$ cat config.mk
export PLATFORM = asap7
export DESIGN_NAME = transmissor_tabuleiro
export DESIGN_NICKNAME = d
export VERILOG_FILES = /design/src/rtl/transmissor_tabuleiro.sv
export SDC_FILE = /design/constraint.sdc
export NUM_CORES = 1
export LEC_CHECK = 0
export BUFFER_PORTS_ARGS = -buffer_cell BUFx2_ASAP7_75t_R
export CORE_MARGIN = 1
export CORE_UTILIZATION = 40
export CORNER = BC
export DETAILED_ROUTE_END_ITERATION = 10
export GPL_TIMING_DRIVEN = 0
export HOLD_SLACK_MARGIN = 12.0
export PLACE_DENSITY = 0.58
export SLEW_MARGIN = 15
export SYNTH_ARGS = -nofsm -noshare
export SYNTH_HDL_FRONTEND = slang
export SYNTH_SLANG_ARGS = --single-unit
$ cat constraint.sdc
# times in ps, capacitances in fF
create_clock -name clock -period 605 [get_ports clock]
set_input_delay 90.75 -clock clock [delete_from_list [all_inputs] [get_ports clock]]
set_output_delay 90.75 -clock clock [all_outputs]
set_load 5 [all_outputs]
$ cat src/rtl/transmissor_tabuleiro.sv
// Scans the 9x9 game board through the memory read port and streams it as
// printable ASCII rows (one char per cell, CR LF per row) over valid/ready.
module transmissor_tabuleiro #(
    parameter logic [7:0] CHAR_VAZIO = 8'h2E,
    parameter logic [7:0] CHAR_J1    = 8'h58,
    parameter logic [7:0] CHAR_J2    = 8'h4F,
    parameter logic [7:0] CHAR_INV   = 8'h3F
) (
    input  logic       clock,
    input  logic       reset,
    input  logic       iniciar,
    output logic [3:0] addr_macro,
    output logic [3:0] addr_micro,
    input  logic [1:0] dado_celula,
    output logic [7:0] tx_dado,
    output logic       tx_valido,
    input  logic       tx_pronto,
    output logic       ocupado,
    output logic       pronto,
    output logic [2:0] db_estado
);

    typedef enum logic [2:0] {
        OCIOSO   = 3'd0,
        ENDERECA = 3'd1,
        LE       = 3'd2,
        ENVIA    = 3'd3,
        CR       = 3'd4,
        LF       = 3'd5,
        FIM      = 3'd6
    } estado_t;

    localparam logic [7:0] BYTE_CR = 8'h0D;
    localparam logic [7:0] BYTE_LF = 8'h0A;
    localparam logic [3:0] ULTIMO  = 4'd8;

    estado_t    estado_q, estado_d;
    logic [3:0] r_q, r_d;
    logic [3:0] c_q, c_d;
    logic [3:0] addr_macro_q, addr_macro_d;
    logic [3:0] addr_micro_q, addr_micro_d;
    logic [7:0] tx_dado_q, tx_dado_d;
    logic       tx_valido_q, tx_valido_d;
    logic       ocupado_q, ocupado_d;
    logic       pronto_q, pronto_d;

    // Counters only ever hold 0..8, so small lookup tables replace dividers.
    function automatic logic [3:0] div3(input logic [3:0] x);
        case (x)
            4'd0, 4'd1, 4'd2: div3 = 4'd0;
            4'd3, 4'd4, 4'd5: div3 = 4'd1;
            4'd6, 4'd7, 4'd8: div3 = 4'd2;
            default:          div3 = 4'd0;
        endcase
    endfunction

    function automatic logic [3:0] mod3(input logic [3:0] x);
        case (x)
            4'd0, 4'd3, 4'd6: mod3 = 4'd0;
            4'd1, 4'd4, 4'd7: mod3 = 4'd1;
            4'd2, 4'd5, 4'd8: mod3 = 4'd2;
            default:          mod3 = 4'd0;
        endcase
    endfunction

    function automatic logic [3:0] vezes3(input logic [3:0] x);
        case (x)
            4'd0:    vezes3 = 4'd0;
            4'd1:    vezes3 = 4'd3;
            4'd2:    vezes3 = 4'd6;
            default: vezes3 = 4'd0;
        endcase
    endfunction

    function automatic logic [7:0] mapeia_char(input logic [1:0] cod);
        case (cod)
            2'b00:   mapeia_char = CHAR_VAZIO;
            2'b01:   mapeia_char = CHAR_J1;
            2'b10:   mapeia_char = CHAR_J2;
            2'b11:   mapeia_char = CHAR_INV;
            default: mapeia_char = CHAR_INV;
        endcase
    endfunction

    // Next-state, counter and output-register logic
    always_comb begin
        estado_d     = estado_q;
        r_d          = r_q;
        c_d          = c_q;
        tx_dado_d    = tx_dado_q;
        addr_macro_d = addr_macro_q;
        addr_micro_d = addr_micro_q;

        case (estado_q)
            OCIOSO: begin
                if (iniciar) begin
                    estado_d = ENDERECA;
                    r_d      = 4'd0;
                    c_d      = 4'd0;
                end else begin
                    estado_d = OCIOSO;
                end
            end
            ENDERECA: begin
                estado_d = LE;
            end
            LE: begin
                tx_dado_d = mapeia_char(dado_celula);
                estado_d  = ENVIA;
            end
            ENVIA: begin
                if (tx_pronto) begin
                    if (c_q < ULTIMO) begin
                        c_d      = c_q + 4'd1;
                        estado_d = ENDERECA;
                    end else begin
                        tx_dado_d = BYTE_CR;
                        estado_d  = CR;
                    end
                end else begin
                    estado_d = ENVIA;
                end
            end
            CR: begin
                if (tx_pronto) begin
                    tx_dado_d = BYTE_LF;
                    estado_d  = LF;
                end else begin
                    estado_d = CR;
                end
            end
            LF: begin
                if (tx_pronto) begin
                    if (r_q < ULTIMO) begin
                        r_d      = r_q + 4'd1;
                        c_d      = 4'd0;
                        estado_d = ENDERECA;
                    end else begin
                        estado_d = FIM;
                    end
                end else begin
                    estado_d = LF;
                end
            end
            FIM: begin
                estado_d = OCIOSO;
            end
            default: begin
                estado_d = OCIOSO;
            end
        endcase

        // Address is loaded on entry to ENDERECA so the memory samples it that cycle.
        if (estado_d == ENDERECA) begin
            addr_macro_d = vezes3(div3(r_d)) + div3(c_d);
            addr_micro_d = vezes3(mod3(r_d)) + mod3(c_d);
        end else begin
            addr_macro_d = addr_macro_q;
            addr_micro_d = addr_micro_q;
        end

        tx_valido_d = (estado_d == ENVIA) || (estado_d == CR) || (estado_d == LF);
        ocupado_d   = (estado_d != OCIOSO);
        pronto_d    = (estado_d == FIM);
    end

    // State and output registers with synchronous reset
    always_ff @(posedge clock) begin
        if (reset) begin
            estado_q     <= OCIOSO;
            r_q          <= 4'd0;
            c_q          <= 4'd0;
            addr_macro_q <= 4'd0;
            addr_micro_q <= 4'd0;
            tx_dado_q    <= 8'h00;
            tx_valido_q  <= 1'b0;
            ocupado_q    <= 1'b0;
            pronto_q     <= 1'b0;
        end else begin
            estado_q     <= estado_d;
            r_q          <= r_d;
            c_q          <= c_d;
            addr_macro_q <= addr_macro_d;
            addr_micro_q <= addr_micro_d;
            tx_dado_q    <= tx_dado_d;
            tx_valido_q  <= tx_valido_d;
            ocupado_q    <= ocupado_d;
            pronto_q     <= pronto_d;
        end
    end

    assign addr_macro = addr_macro_q;
    assign addr_micro = addr_micro_q;
    assign tx_dado    = tx_dado_q;
    assign tx_valido  = tx_valido_q;
    assign ocupado    = ocupado_q;
    assign pronto     = pronto_q;
    assign db_estado  = estado_q;

endmodule
==> impl_metrics.py, run 1 <==
metrics = {
    "min_path": {
        "hp-class": "register to register",
    },
    "setup_path": {
        "cp_max_fo": 10,
        "cp-endpoint": "addr_micro[2]",
        "setup.worst_path.class": "input port to register",
        "path_depth": 11,
        "end_kind": "register",
        "r2r_start": "db_estado[0]",
        "slowest_stage": "OA211x2",
        "cp.required_ps": 629,
        "critical_path.max_stage_delay_ps": 32,
        "cp.buffers_inverters": 3,
        "r2r_cells": 10,
        "start_kind": "input port",
        "crit_chain": "BUFx2, BUFx3, INVx2, OR4x1, OA21x2, AO21x1, OR4x1, OA211x2, MAJx2, OA21x2, AOI211x1",
        "timing.rr.end": "addr_micro[2]",
        "rrSetupSlack_ps": 321,
        "arrival_ps": 319,
        "crit_family": "compound AO/OA/AOI/OAI gates",
        "cp-startpoint": "tx_pronto",
    },
    "global_route": {
        "grt_overflow": 0,
        "use_m4_pct": 2.068,
        "busiest_layer": "M2",
        "grt_pass1_wl_microns": 918,
        "m2_usage_pct": 15.16,
        "grt_max_degree": 11,
        "grtUsagem3_pct": 11.75,
        "track_usage_pct": 6.373,
        "grt_pass1_vias": 2013,
    },
    "detailed_routing": {
        "wirelength_microns": 569,
        "drc": 0,
        "drt-pass1-iter-count": 4,
        "vias_per_cell": 6.564,
        "wl_per_cell_microns": 1.612,
        "drtAntennaViolNets": 0,
        "num_vias": 2317,
        "drt_iter0_drc": 60,
    },
    "yosys": {
        "synth_area_leaders": "DFFHQNx1 (28%), AOI21x1 (6.3%), AND2x2 (5.9%), AO21x1 (5.6%), OA21x2 (5.5%)",
        "yosysSeqAreaShare_pct": 28.47,
        "syn_area_sq_um": 29.70,
        "synth_top_area_share_pct": 28.47,
        "ys_ff_latch": 29,
        "syn_area_per_cell_sq_um": 0.1156,
        "netlist_instances": 257,
        "ys_async_sr_fraction_pct": 0,
        "syn_nets": 263,
        "synth_top_cell_by_area": "DFFHQNx1",
        "synthDistinctLibCells": 34,
        "synth-main-ff-cell": "DFFHQNx1",
        "ys_warn_count": 1,
    },
    "power_and_ir_drop": {
        "p_leak_uw": 0.02329,
        "vdd_drop_max_uv": 956.3,
        "p_per_area_nw_per_um2": 5604,
    },
    "final_layout": {
        "num-fill-cells": 406,
        "area_growth_pct": 15.27,
        "nNetsFinal": 296,
        "drive_gt1_share_pct": 40.21,
        "antenna_cells": 0,
        "fin_util_pct": 47.64,
    },
    "timing": {
        "setup_viol": 0,
        "tightest_slew_ps": 53.36,
        "finalCritPeriodShare_pct": 48.81,
        "setup_tns_ps": 0,
        "slew_violations": 0,
        "slew_headroom_pct": 83.33,
        "layout_min_cycle_time_ps": 295.3,
        "max_freq_mhz": 3387,
        "hold_viol": 0,
        "rsz0062_at_grt": "no",
        "finClkSkew_ps": 3.420,
    },
    "clock_tree": {
        "cts-htree-levels": 2,
        "cts_setup_buffers": 0,
        "cts_tree": "done",
        "cts_inserted_buffers": 5,
        "cts_root_buffer": "BUFx2",
        "clockBufferDepth": 2,
        "cts_resized": 0,
        "clkTransAtPathRegs_ps": 21,
        "clock_latency_ps": 38,
        "cts.hold.buffers_added": 0,
        "clock-sinks": 29,
    },
    "floorplan": {
        "initial_core_util_pct": 41.33,
        "dieHeight_microns": 10.62,
        "core_sq_um": 71.86,
        "dieArea_sq_um": 112.7,
        "ioPinCount": 28,
        "rows": 31,
        "dieWidth_microns": 10.62,
    },
    "place": {
        "portBuffers": 26,
        "gp_congestion": 0.5588,
        "place_hpwl_microns": 433.1,
    },
    "outcome": {
        "status": "completed",
    },
    "flow_run": {
        "max_cap_viol_count": 0,
    },
}
through the flow:
step           hold slack (ps)  worst slack (ps)  std cells  area [sq um]  power [uW]
2_1_floorplan            39.02             302.2        257         29.70       128.3
3_3_place_gp             40.50             274.4        345         33.40       138.1
3_5_place_dp             40.84             273.0        345         33.40       138.1
4_1_cts                  41.22             310.7        353         34.23       193.1
5_1_grt                  43.07             303.8        353         34.23       197.5
6_report                 40.71             309.7        353         34.23       191.9
cells in the final DEF, fill, tap and decap left out, types with 3 or more instances in the layout:
cell,netlist,routed
AND2x2,20,20
AND3x1,7,7
AND4x1,10,10
AO21x1,19,19
AO21x2,3,3
AO221x1,5,5
AOI21x1,16,16
BUFx2,9,40
BUFx3,4,4
DFFHQNx1,29,29
INVx1,32,32
INVx2,4,4
NAND2x1,17,17
NOR2x1,7,7
OA211x2,10,10
OA21x2,16,16
OAI21x1,7,7
OR3x1,14,14
OR4x1,4,4
XNOR2x2,3,3
XOR2x2,3,3
cell usage after synthesis, types with 5 or more instances:
library cell	instances
BUFx2	9
AND2x2	20
AOI21x1	16
AND4x1	10
NOR2x1	7
AO21x1	19
DFFHQNx1	29
INVx1	32
OA211x2	10
OA21x2	16
NAND2x1	17
AO221x1	5
AND3x1	7
OR3x1	14
OAI21x1	7
report_power, final:
group / internal (uW) / switching (uW) / total [uW]
clock: 30.1 / 26.7 / 56.8
combinational: 22.2 / 31.0 / 53.3
sequential: 79.0 / 2.83 / 81.8
total: 131 / 60.5 / 192
how the worst min path moves through the flow:
stage | from | end | slack [ps] | depth (start not counted)
CTS | addr_micro[2] | addr_micro[2] | 41 | 1
finish | addr_micro[2] | addr_micro[2] | 41 | 1
global route | addr_micro[2] | addr_micro[2] | 43 | 1
floorplan | addr_micro[2] | addr_micro[2] | 39 | 1
detailed placement | addr_micro[2] | addr_micro[2] | 41 | 1
global placement | addr_micro[2] | addr_micro[2] | 41 | 1
cell type report:
cell class / count / area, sq um / area share [%]
plain buffers: 15 / 1.298 / 3.790
flip-flops and latches: 29 / 8.456 / 24.70
well taps: 62 / 1.808 / 5.281
inverters: 36 / 1.633 / 4.770
repair buffers: 26 / 1.895 / 5.537
tie cells: 1 / 0.04374 / 0.1278
clock buffers: 8 / 0.8311 / 2.428
multi-input cells: 176 / 18.27 / 53.36
cell families (layout without fill, tap and decap cells):
group                    Yosys count  count (layout)  synth area share [%]
other                              1               1                0.1473
AO/OA/AOI/OAI                     78              78                 28.62
AND/OR/NAND/NOR                   90              90                 28.62
flip-flops                        29              29                 28.47
buffers and inverters             51              85                 9.867
XOR/XNOR                           7               7                 3.829
adder cells (fa/ha/maj)            1               1                0.4418
layer usage:
metal | up-vias | wire length (microns)
M7 | - | 0
M6 | 0 | 0
M5 | 0 | 19
M4 | 25 | 42
M3 | 109 | 265
M2 | 1241 | 243
M1 | 942 | -
state kept, by name, summed over array words and instances (netlist names):
register,cells
tx_dado,7
addr_macro,4
addr_micro,4
c_q,4
r_q,4
db_estado,3
ocupado,1
pronto,1
tx_valido,1
(Power assumes the default switching activity.)
==> inputs of run 2 (changes only) <==
--- a/config.mk
+++ b/config.mk
@@ -5,6 +5,7 @@
 export SDC_FILE = /design/constraint.sdc
 export NUM_CORES = 1
 export LEC_CHECK = 0
+export ABC_AREA = 1
 export BUFFER_PORTS_ARGS = -buffer_cell BUFx2_ASAP7_75t_R
 export CORE_MARGIN = 1
 export CORE_UTILIZATION = 40
@@ -12,7 +13,7 @@
 export DETAILED_ROUTE_END_ITERATION = 10
 export GPL_TIMING_DRIVEN = 0
 export HOLD_SLACK_MARGIN = 12.0
-export PLACE_DENSITY = 0.58
+export PLACE_DENSITY = 0.6
 export SLEW_MARGIN = 15
 export SYNTH_ARGS = -nofsm -noshare
 export SYNTH_HDL_FRONTEND = slang
==> constraint.sdc (replaced) <==
# times in ps, capacitances in fF
create_clock -name clock -period 270 [get_ports clock]
set_input_delay 40.5 -clock clock [delete_from_list [all_inputs] [get_ports clock]]
set_output_delay 40.5 -clock clock [all_outputs]
set_load 5 [all_outputs]
==> run 2 against run 1 <==
First-iteration DRC count shrank 82%. Total power grew to 2.7 times the previous value. Worst setup slack worse by 310 ps. Final area grew 9.7%. Core utilization increased by 1.8 points. Register-to-register slack got worse by 320 ps. Flip-flop and latch count is the same. Cell count grew 9.1%. Critical endpoint unchanged. Largest cell class unchanged.
==> impl_metrics.py, run 2 <==
metrics = {
    "timing": {
        "finClkSkew_ps": 3.571,
        "setup_tns_ps": 0,
        "rsz0062_at_grt": "yes",
        "slew_violations": 0,
        "slew_headroom_pct": 80.08,
        "tightest_slew_ps": 63.74,
        "finalCritPeriodShare_pct": 99.15,
        "setup_viol": 0,
        "max_freq_mhz": 3736,
        "layout_min_cycle_time_ps": 267.7,
        "hold_viol": 0,
        "hold_slack_ps": 27.63,
    },
    "yosys": {
        "synth_top_cell_by_area": "DFFHQNx1",
        "synth.most_common_cell": "INVx1",
        "synth_top_area_share_pct": 26.91,
        "syn_area_sq_um": 31.42,
        "synthDistinctLibCells": 36,
        "ys_warn_count": 1,
        "ys_top_cells_by_count": "INVx1 (47), DFFHQNx1 (29), NAND2x1 (29)",
        "syn_nets": 278,
        "syn_area_per_cell_sq_um": 0.1155,
        "netlist_instances": 272,
        "synth-main-ff-cell": "DFFHQNx1",
        "ys_async_sr_fraction_pct": 0,
        "yosysSeqAreaShare_pct": 26.91,
        "ys_ff_latch": 29,
        "synth_area_leaders": "DFFHQNx1 (27%), AOI21x1 (8.5%), NAND2x1 (8.1%), OAI21x1 (7.8%), NOR2x1 (7.5%)",
    },
    "power_and_ir_drop": {
        "power_frac_seq_pct": 37.8,
        "finalPower_uw": 523.8,
        "swShare_pct": 34.32,
        "vdd_drop_max_uv": 3505,
        "p_per_area_nw_per_um2": 13950,
        "p_comb_share_pct": 35.9,
        "p_sw_uw": 179.8,
        "p_int_uw": 344.0,
        "p_leak_uw": 0.02660,
        "p_clk_share_pct": 26.3,
    },
    "global_route": {
        "grt_max_degree": 11,
        "grt_overflow": 0,
        "track_usage_pct": 5.690,
        "grt_pass1_wl_microns": 895,
        "grt_pass1_vias": 2161,
    },
    "detailed_routing": {
        "drt-pass1-iter-count": 2,
        "vias_per_cell": 5.639,
        "wl_m2_microns": 224,
        "m4_length_microns": 20,
        "wirelength_microns": 525,
        "num_vias": 2171,
        "drtAntennaViolNets": 0,
        "wl_m3_microns": 265,
        "wl_per_cell_microns": 1.364,
        "drc": 0,
        "drt_iter0_drc": 11,
    },
    "min_path": {
        "hold_depth": 3,
        "hold_path_end": "db_estado[1]",
        "hp-class": "input port to register",
        "min_from": "tx_pronto",
    },
    "flow_run": {
        "max_cap_viol_count": 0,
    },
    "setup_path": {
        "setup.worst_path.class": "register to register",
        "cp.buffers_inverters": 3,
        "timing.rr.end": "addr_micro[2]",
        "start_kind": "register",
        "r2r_start": "db_estado[1]",
        "critical_path.max_stage_delay_ps": 40,
        "cp_max_fo": 8,
        "r2r_cells": 14,
        "timing.critical_path.mode_cell": "AOI21x1",
        "cp.required_ps": 299,
        "crit_chain": "BUFx12, INVx8, NOR3x2, NOR2x2, AOI21x1, OAI21x1, NOR2x1, NAND3x2, OAI21x1, AOI21x1, INVx2, NAND2x1, AOI21x1, NOR2x2",
        "arrival_ps": 297,
        "slowest_stage": "DFFHQNx1",
        "end_kind": "register",
        "crit_family": "compound AO/OA/AOI/OAI gates",
        "rrSetupSlack_ps": 2,
    },
    "clock_tree": {
        "clkTransAtPathRegs_ps": 22,
        "clock_latency_ps": 37,
        "cts_inserted_buffers": 5,
        "cts-htree-levels": 2,
        "cts.hold.buffers_added": 0,
        "cts_root_buffer": "BUFx2",
        "clockBufferDepth": 2,
        "cts_tree": "done",
        "clock-sinks": 29,
    },
    "final_layout": {
        "nNetsFinal": 326,
        "antenna_cells": 0,
        "largest_register_ffs": 7,
        "mostFrequentLayoutCells": "INVx1 (47), BUFx2 (35), NAND2x1 (29), DFFHQNx1 (29), NOR2x1 (27)",
        "final_common_cell": "INVx1",
        "drive_gt1_share_pct": 36.76,
        "final_cells": 385,
        "area_growth_pct": 19.54,
    },
    "place": {
        "place_hpwl_microns": 417.9,
        "gp_congestion": 0.5431,
        "dp.cells": 361,
        "portBuffers": 25,
    },
    "floorplan": {
        "dieArea_sq_um": 118.0,
        "core_sq_um": 76.05,
        "rows": 32,
        "ioPinCount": 28,
        "dieWidth_microns": 10.86,
        "initial_core_util_pct": 41.32,
        "dieHeight_microns": 10.86,
    },
    "outcome": {
        "status": "completed",
    },
}
run 2: worst max path at each step:
| stage | start | to | slack (ps) | cells after the start |
|---|---|---|---|---|
| final | db_estado[1] | addr_micro[2] | 2 | 14 |
| after global placement | db_estado[1] | addr_micro[2] | -8 | 14 |
| after CTS | db_estado[1] | addr_micro[2] | 0.3 | 15 |
| after floorplan | db_estado[1] | addr_micro[2] | 8 | 14 |
| after detailed placement | db_estado[1] | addr_micro[2] | -8 | 15 |
| after global routing | db_estado[1] | addr_micro[2] | -8 | 14 |
run 2: stage by stage:
step                cell area (sq um)  setup WS [ps]  utilization [%]
floorplan                       31.42          8.438                -
global placement                35.11         -8.343            46.17
detailed placement              35.11         -7.579            46.17
CTS                             36.74         0.2927            48.31
global route                    37.56         -7.722            49.39
finish                          37.56          2.302            49.39
run 2: cell families after synthesis:
family                 after synthesis  share of synthesized area, %
AO/OA/AOI/OAI                       76                         26.77
buffers and inverters               65                         12.06
flip-flops                          29                         26.91
AND/OR/NAND/NOR                     97                         32.02
other                                1                        0.1392
XOR/XNOR                             4                         2.088
run 2: repair_timing:
item	in CTS	in global routing
setup buffers	7	9
endpoints found under the setup margin	4	8
gates resized for setup	0	1
cloned	0	0
pin swaps	6	11
run 2: power groups by stage:
| stage | logic [uW] | registers, uW | clock network [uW] |
|---|---|---|---|
| floorplan | 155 | 205 | 0 |
| global placement | 187 | 205 | 0 |
| detailed placement | 187 | 205 | 0 |
| CTS | 189 | 199 | 140 |
| global route | 197 | 199 | 144 |
| finish | 188 | 198 | 138 |
run 2: final cells by class:
type / instances / area [sq um]
Buffer: 8 / 0.9331
Clock buffer: 8 / 0.9040
Fill cell: 437 / 38.49
Inverter: 57 / 2.829
Multi-Input combinational cell: 177 / 19.13
Sequential cell: 29 / 8.456
Tap cell: 64 / 1.866
Tie cell: 1 / 0.04374
Timing Repair Buffer: 41 / 3.397
run 2: per-layer routing:
layer	up-vias	GRT usage (%)	part of all wire (%)
M5	0	1.840	2.9
M6	0	0	0
M2	1151	12.25	43
M1	944	-	-
M4	21	1.538	3.8
M7	-	0	0
M3	55	11.88	50
run 2: tightest hold or removal path: stages:
cell	delay (ps)
BUFx4f	12
OA21x2	18
AOI21x1	6
==> inputs of run 3 (changes only) <==
--- a/config.mk
+++ b/config.mk
@@ -5,7 +5,6 @@
 export SDC_FILE = /design/constraint.sdc
 export NUM_CORES = 1
 export LEC_CHECK = 0
-export ABC_AREA = 1
 export BUFFER_PORTS_ARGS = -buffer_cell BUFx2_ASAP7_75t_R
 export CORE_MARGIN = 1
 export CORE_UTILIZATION = 40
==> run 3 against run 2 <==
The flow now finishes with violations (setup timing). Critical endpoint unchanged. Sequential power fell by 8%. Highest routed layer unchanged. Maximum frequency fell by 0.94%. Critical path type unchanged. Final area fell by 6.8%. Clock skew fell by 0.16 ps.
==> impl_metrics.py, run 3 (synthesis gave the netlist of run 1 again) <==
metrics = {
    "power_and_ir_drop": {
        "power_frac_seq_pct": 41.8,
        "p_comb_share_pct": 29.0,
        "p_sw_uw": 136.6,
        "p_per_area_nw_per_um2": 12470,
        "finalPower_uw": 436.6,
        "p_int_uw": 299.9,
        "vdd_drop_max_uv": 2700,
        "p_leak_uw": 0.02426,
        "swShare_pct": 31.29,
        "p_clk_share_pct": 29.1,
    },
    "clock_tree": {
        "clock-sinks": 29,
        "clockBufferDepth": 2,
        "cts_root_buffer": "BUFx2",
        "cts_tree": "done",
        "clock_latency_ps": 37,
        "cts_inserted_buffers": 5,
        "cts.hold.buffers_added": 0,
        "cts-htree-levels": 2,
        "clkTransAtPathRegs_ps": 22,
    },
    "timing": {
        "setup_tns_ps": -0.2351,
        "max_freq_mhz": 3700,
        "finClkSkew_ps": 3.407,
        "slew_headroom_pct": 84.19,
        "rsz0062_at_grt": "yes",
        "finalCritPeriodShare_pct": 100.1,
        "layout_min_cycle_time_ps": 270.2,
        "hold_viol": 0,
        "tightest_slew_ps": 50.59,
        "slew_violations": 0,
        "layout_setup_ws_ps": -0.2351,
        "setup_viol": 1,
    },
    "detailed_routing": {
        "drt-pass1-iter-count": 4,
        "drc": 0,
        "num_vias": 2309,
        "drt_iter0_drc": 52,
        "drtAntennaViolNets": 0,
        "wl_per_cell_microns": 1.587,
        "wirelength_microns": 573,
        "vias_per_cell": 6.396,
    },
    "global_route": {
        "use_m4_pct": 1.560,
        "track_usage_pct": 6.266,
        "grt_pass1_wl_microns": 915,
        "grt_pass1_vias": 2072,
        "grtUsagem3_pct": 11.86,
        "grt_overflow": 0,
        "busiest_layer": "M2",
        "m2_usage_pct": 14.89,
        "grt_max_degree": 11,
    },
    "setup_path": {
        "end_kind": "register",
        "cp_max_fo": 9,
        "arrival_ps": 295,
        "crit_family": "compound AO/OA/AOI/OAI gates",
        "crit_chain": "BUFx6f, AND4x2, AO21x2, OAI22x1, AO21x1, OR4x1, OA211x2, MAJx2, OA21x2, AOI211x1",
        "slowest_stage": "DFFHQNx1",
        "critical_path.max_stage_delay_ps": 44,
        "start_kind": "register",
        "setup.worst_path.class": "register to register",
        "cp.required_ps": 295,
        "cp.buffers_inverters": 1,
    },
    "final_layout": {
        "drive_gt1_share_pct": 42.47,
        "largest_register_ffs": 7,
        "mostFrequentLayoutCells": "BUFx2 (40), INVx1 (32), DFFHQNx1 (29)",
        "antenna_cells": 0,
        "area_growth_pct": 17.92,
        "num-fill-cells": 432,
        "nNetsFinal": 304,
        "final_common_cell": "BUFx2",
    },
    "floorplan": {
        "ioPinCount": 28,
        "dieHeight_microns": 10.62,
        "core_sq_um": 71.86,
        "rows": 31,
        "dieWidth_microns": 10.62,
        "dieArea_sq_um": 112.7,
        "initial_core_util_pct": 41.33,
    },
    "flow_run": {
        "max_cap_viol_count": 0,
    },
    "outcome": {
        "status": "finished, violations left",
        "violations": "setup timing",
    },
    "place": {
        "portBuffers": 26,
        "place_hpwl_microns": 438.8,
        "place_ws_ps": -11.02,
        "gp_congestion": 0.5626,
    },
    "min_path": {
        "hp-class": "input port to register",
    },
}
==> run 3: changes by cell type in the layout (fill, tap and decap cells not counted), sizes merged, moves of 10 or more <==
| cell | before | now |
|---|---|---|
| INV | 57 | 36 |
| AND4 | 1 | 12 |
| NOR2 | 32 | 9 |
| AO21 | 12 | 22 |
| NAND2 | 34 | 18 |
| OR3 | 2 | 15 |
| OAI21 | 21 | 7 |
==> run 3: cell type report <==
cell class / instances / area, sq um / area share (%)
Inverter: 36 / 1.633 / 4.663
Tap cell: 62 / 1.808 / 5.162
Multi-Input combinational cell: 176 / 18.30 / 52.25
Timing Repair Buffer: 34 / 2.595 / 7.410
Clock buffer: 8 / 0.8311 / 2.373
Buffer: 15 / 1.356 / 3.872
Tie cell: 1 / 0.04374 / 0.1249
Sequential cell: 29 / 8.456 / 24.15
==> run 3: final timing paths <==
check | start | end | slack [ps] | cells after the start
setup / recovery | db_estado[1] | addr_micro[2] | -0.2 | 10
hold / removal | reset | addr_micro[3] | 34 | 3
setup reg to reg | db_estado[1] | addr_micro[2] | -0.2 | 10
hold reg to reg | addr_micro[2] | addr_micro[2] | 41 | 1
==> run 3: per-stage QoR <==
| step | hold WS [ps] | cell area, sq um | util (%) | instances |
|---|---|---|---|---|
| global placement | 40.37 | 33.40 | 46.48 | 345 |
| global route | 32.91 | 35.02 | 48.73 | 361 |
| finish | 33.56 | 35.02 | 48.73 | 361 |
| detailed placement | 40.43 | 33.40 | 46.48 | 345 |
| floorplan | 39.02 | 29.70 | - | 257 |
| CTS | 33.27 | 34.58 | 48.12 | 356 |
==> run 3: power groups by stage <==
| stage | logic (uW) | clock network, uW | registers (uW) |
|---|---|---|---|
| finish | 127 | 127 | 183 |
| global route | 132 | 133 | 183 |
| CTS | 125 | 130 | 183 |
| detailed placement | 120 | 0 | 190 |
| global placement | 120 | 0 | 190 |
| floorplan | 98.3 | 0 | 189 |
==> run 3: metal layers <==
layer | part of all wire, % | vias to the layer above | routed length [microns]
M7 | 0 | - | 0
M6 | 0 | 0 | 0
M5 | 3.3 | 0 | 19
M4 | 6.5 | 25 | 37
M3 | 47 | 106 | 267
M2 | 43 | 1220 | 248
M1 | - | 958 | -
==> run 3: repair_timing <==
action / CTS / global route
hold endpoints to repair: 0 / 0
resized for setup: 3 / 0
cloned: 0 / 0
setup endpoints to repair: 2 / 2
setup buffers: 3 / 5
pin swaps: 8 / 4
==> run 3: worst reg2reg max path: cells and delay by family (launching register included) <==
kind / cells / stage delay [ps]
adders and majority gates: 1 / 22
and+or+nand+nor: 2 / 62
AOI/OAI and AO/OA: 6 / 112
buffers and inverters: 1 / 19
DFF: 1 / 44
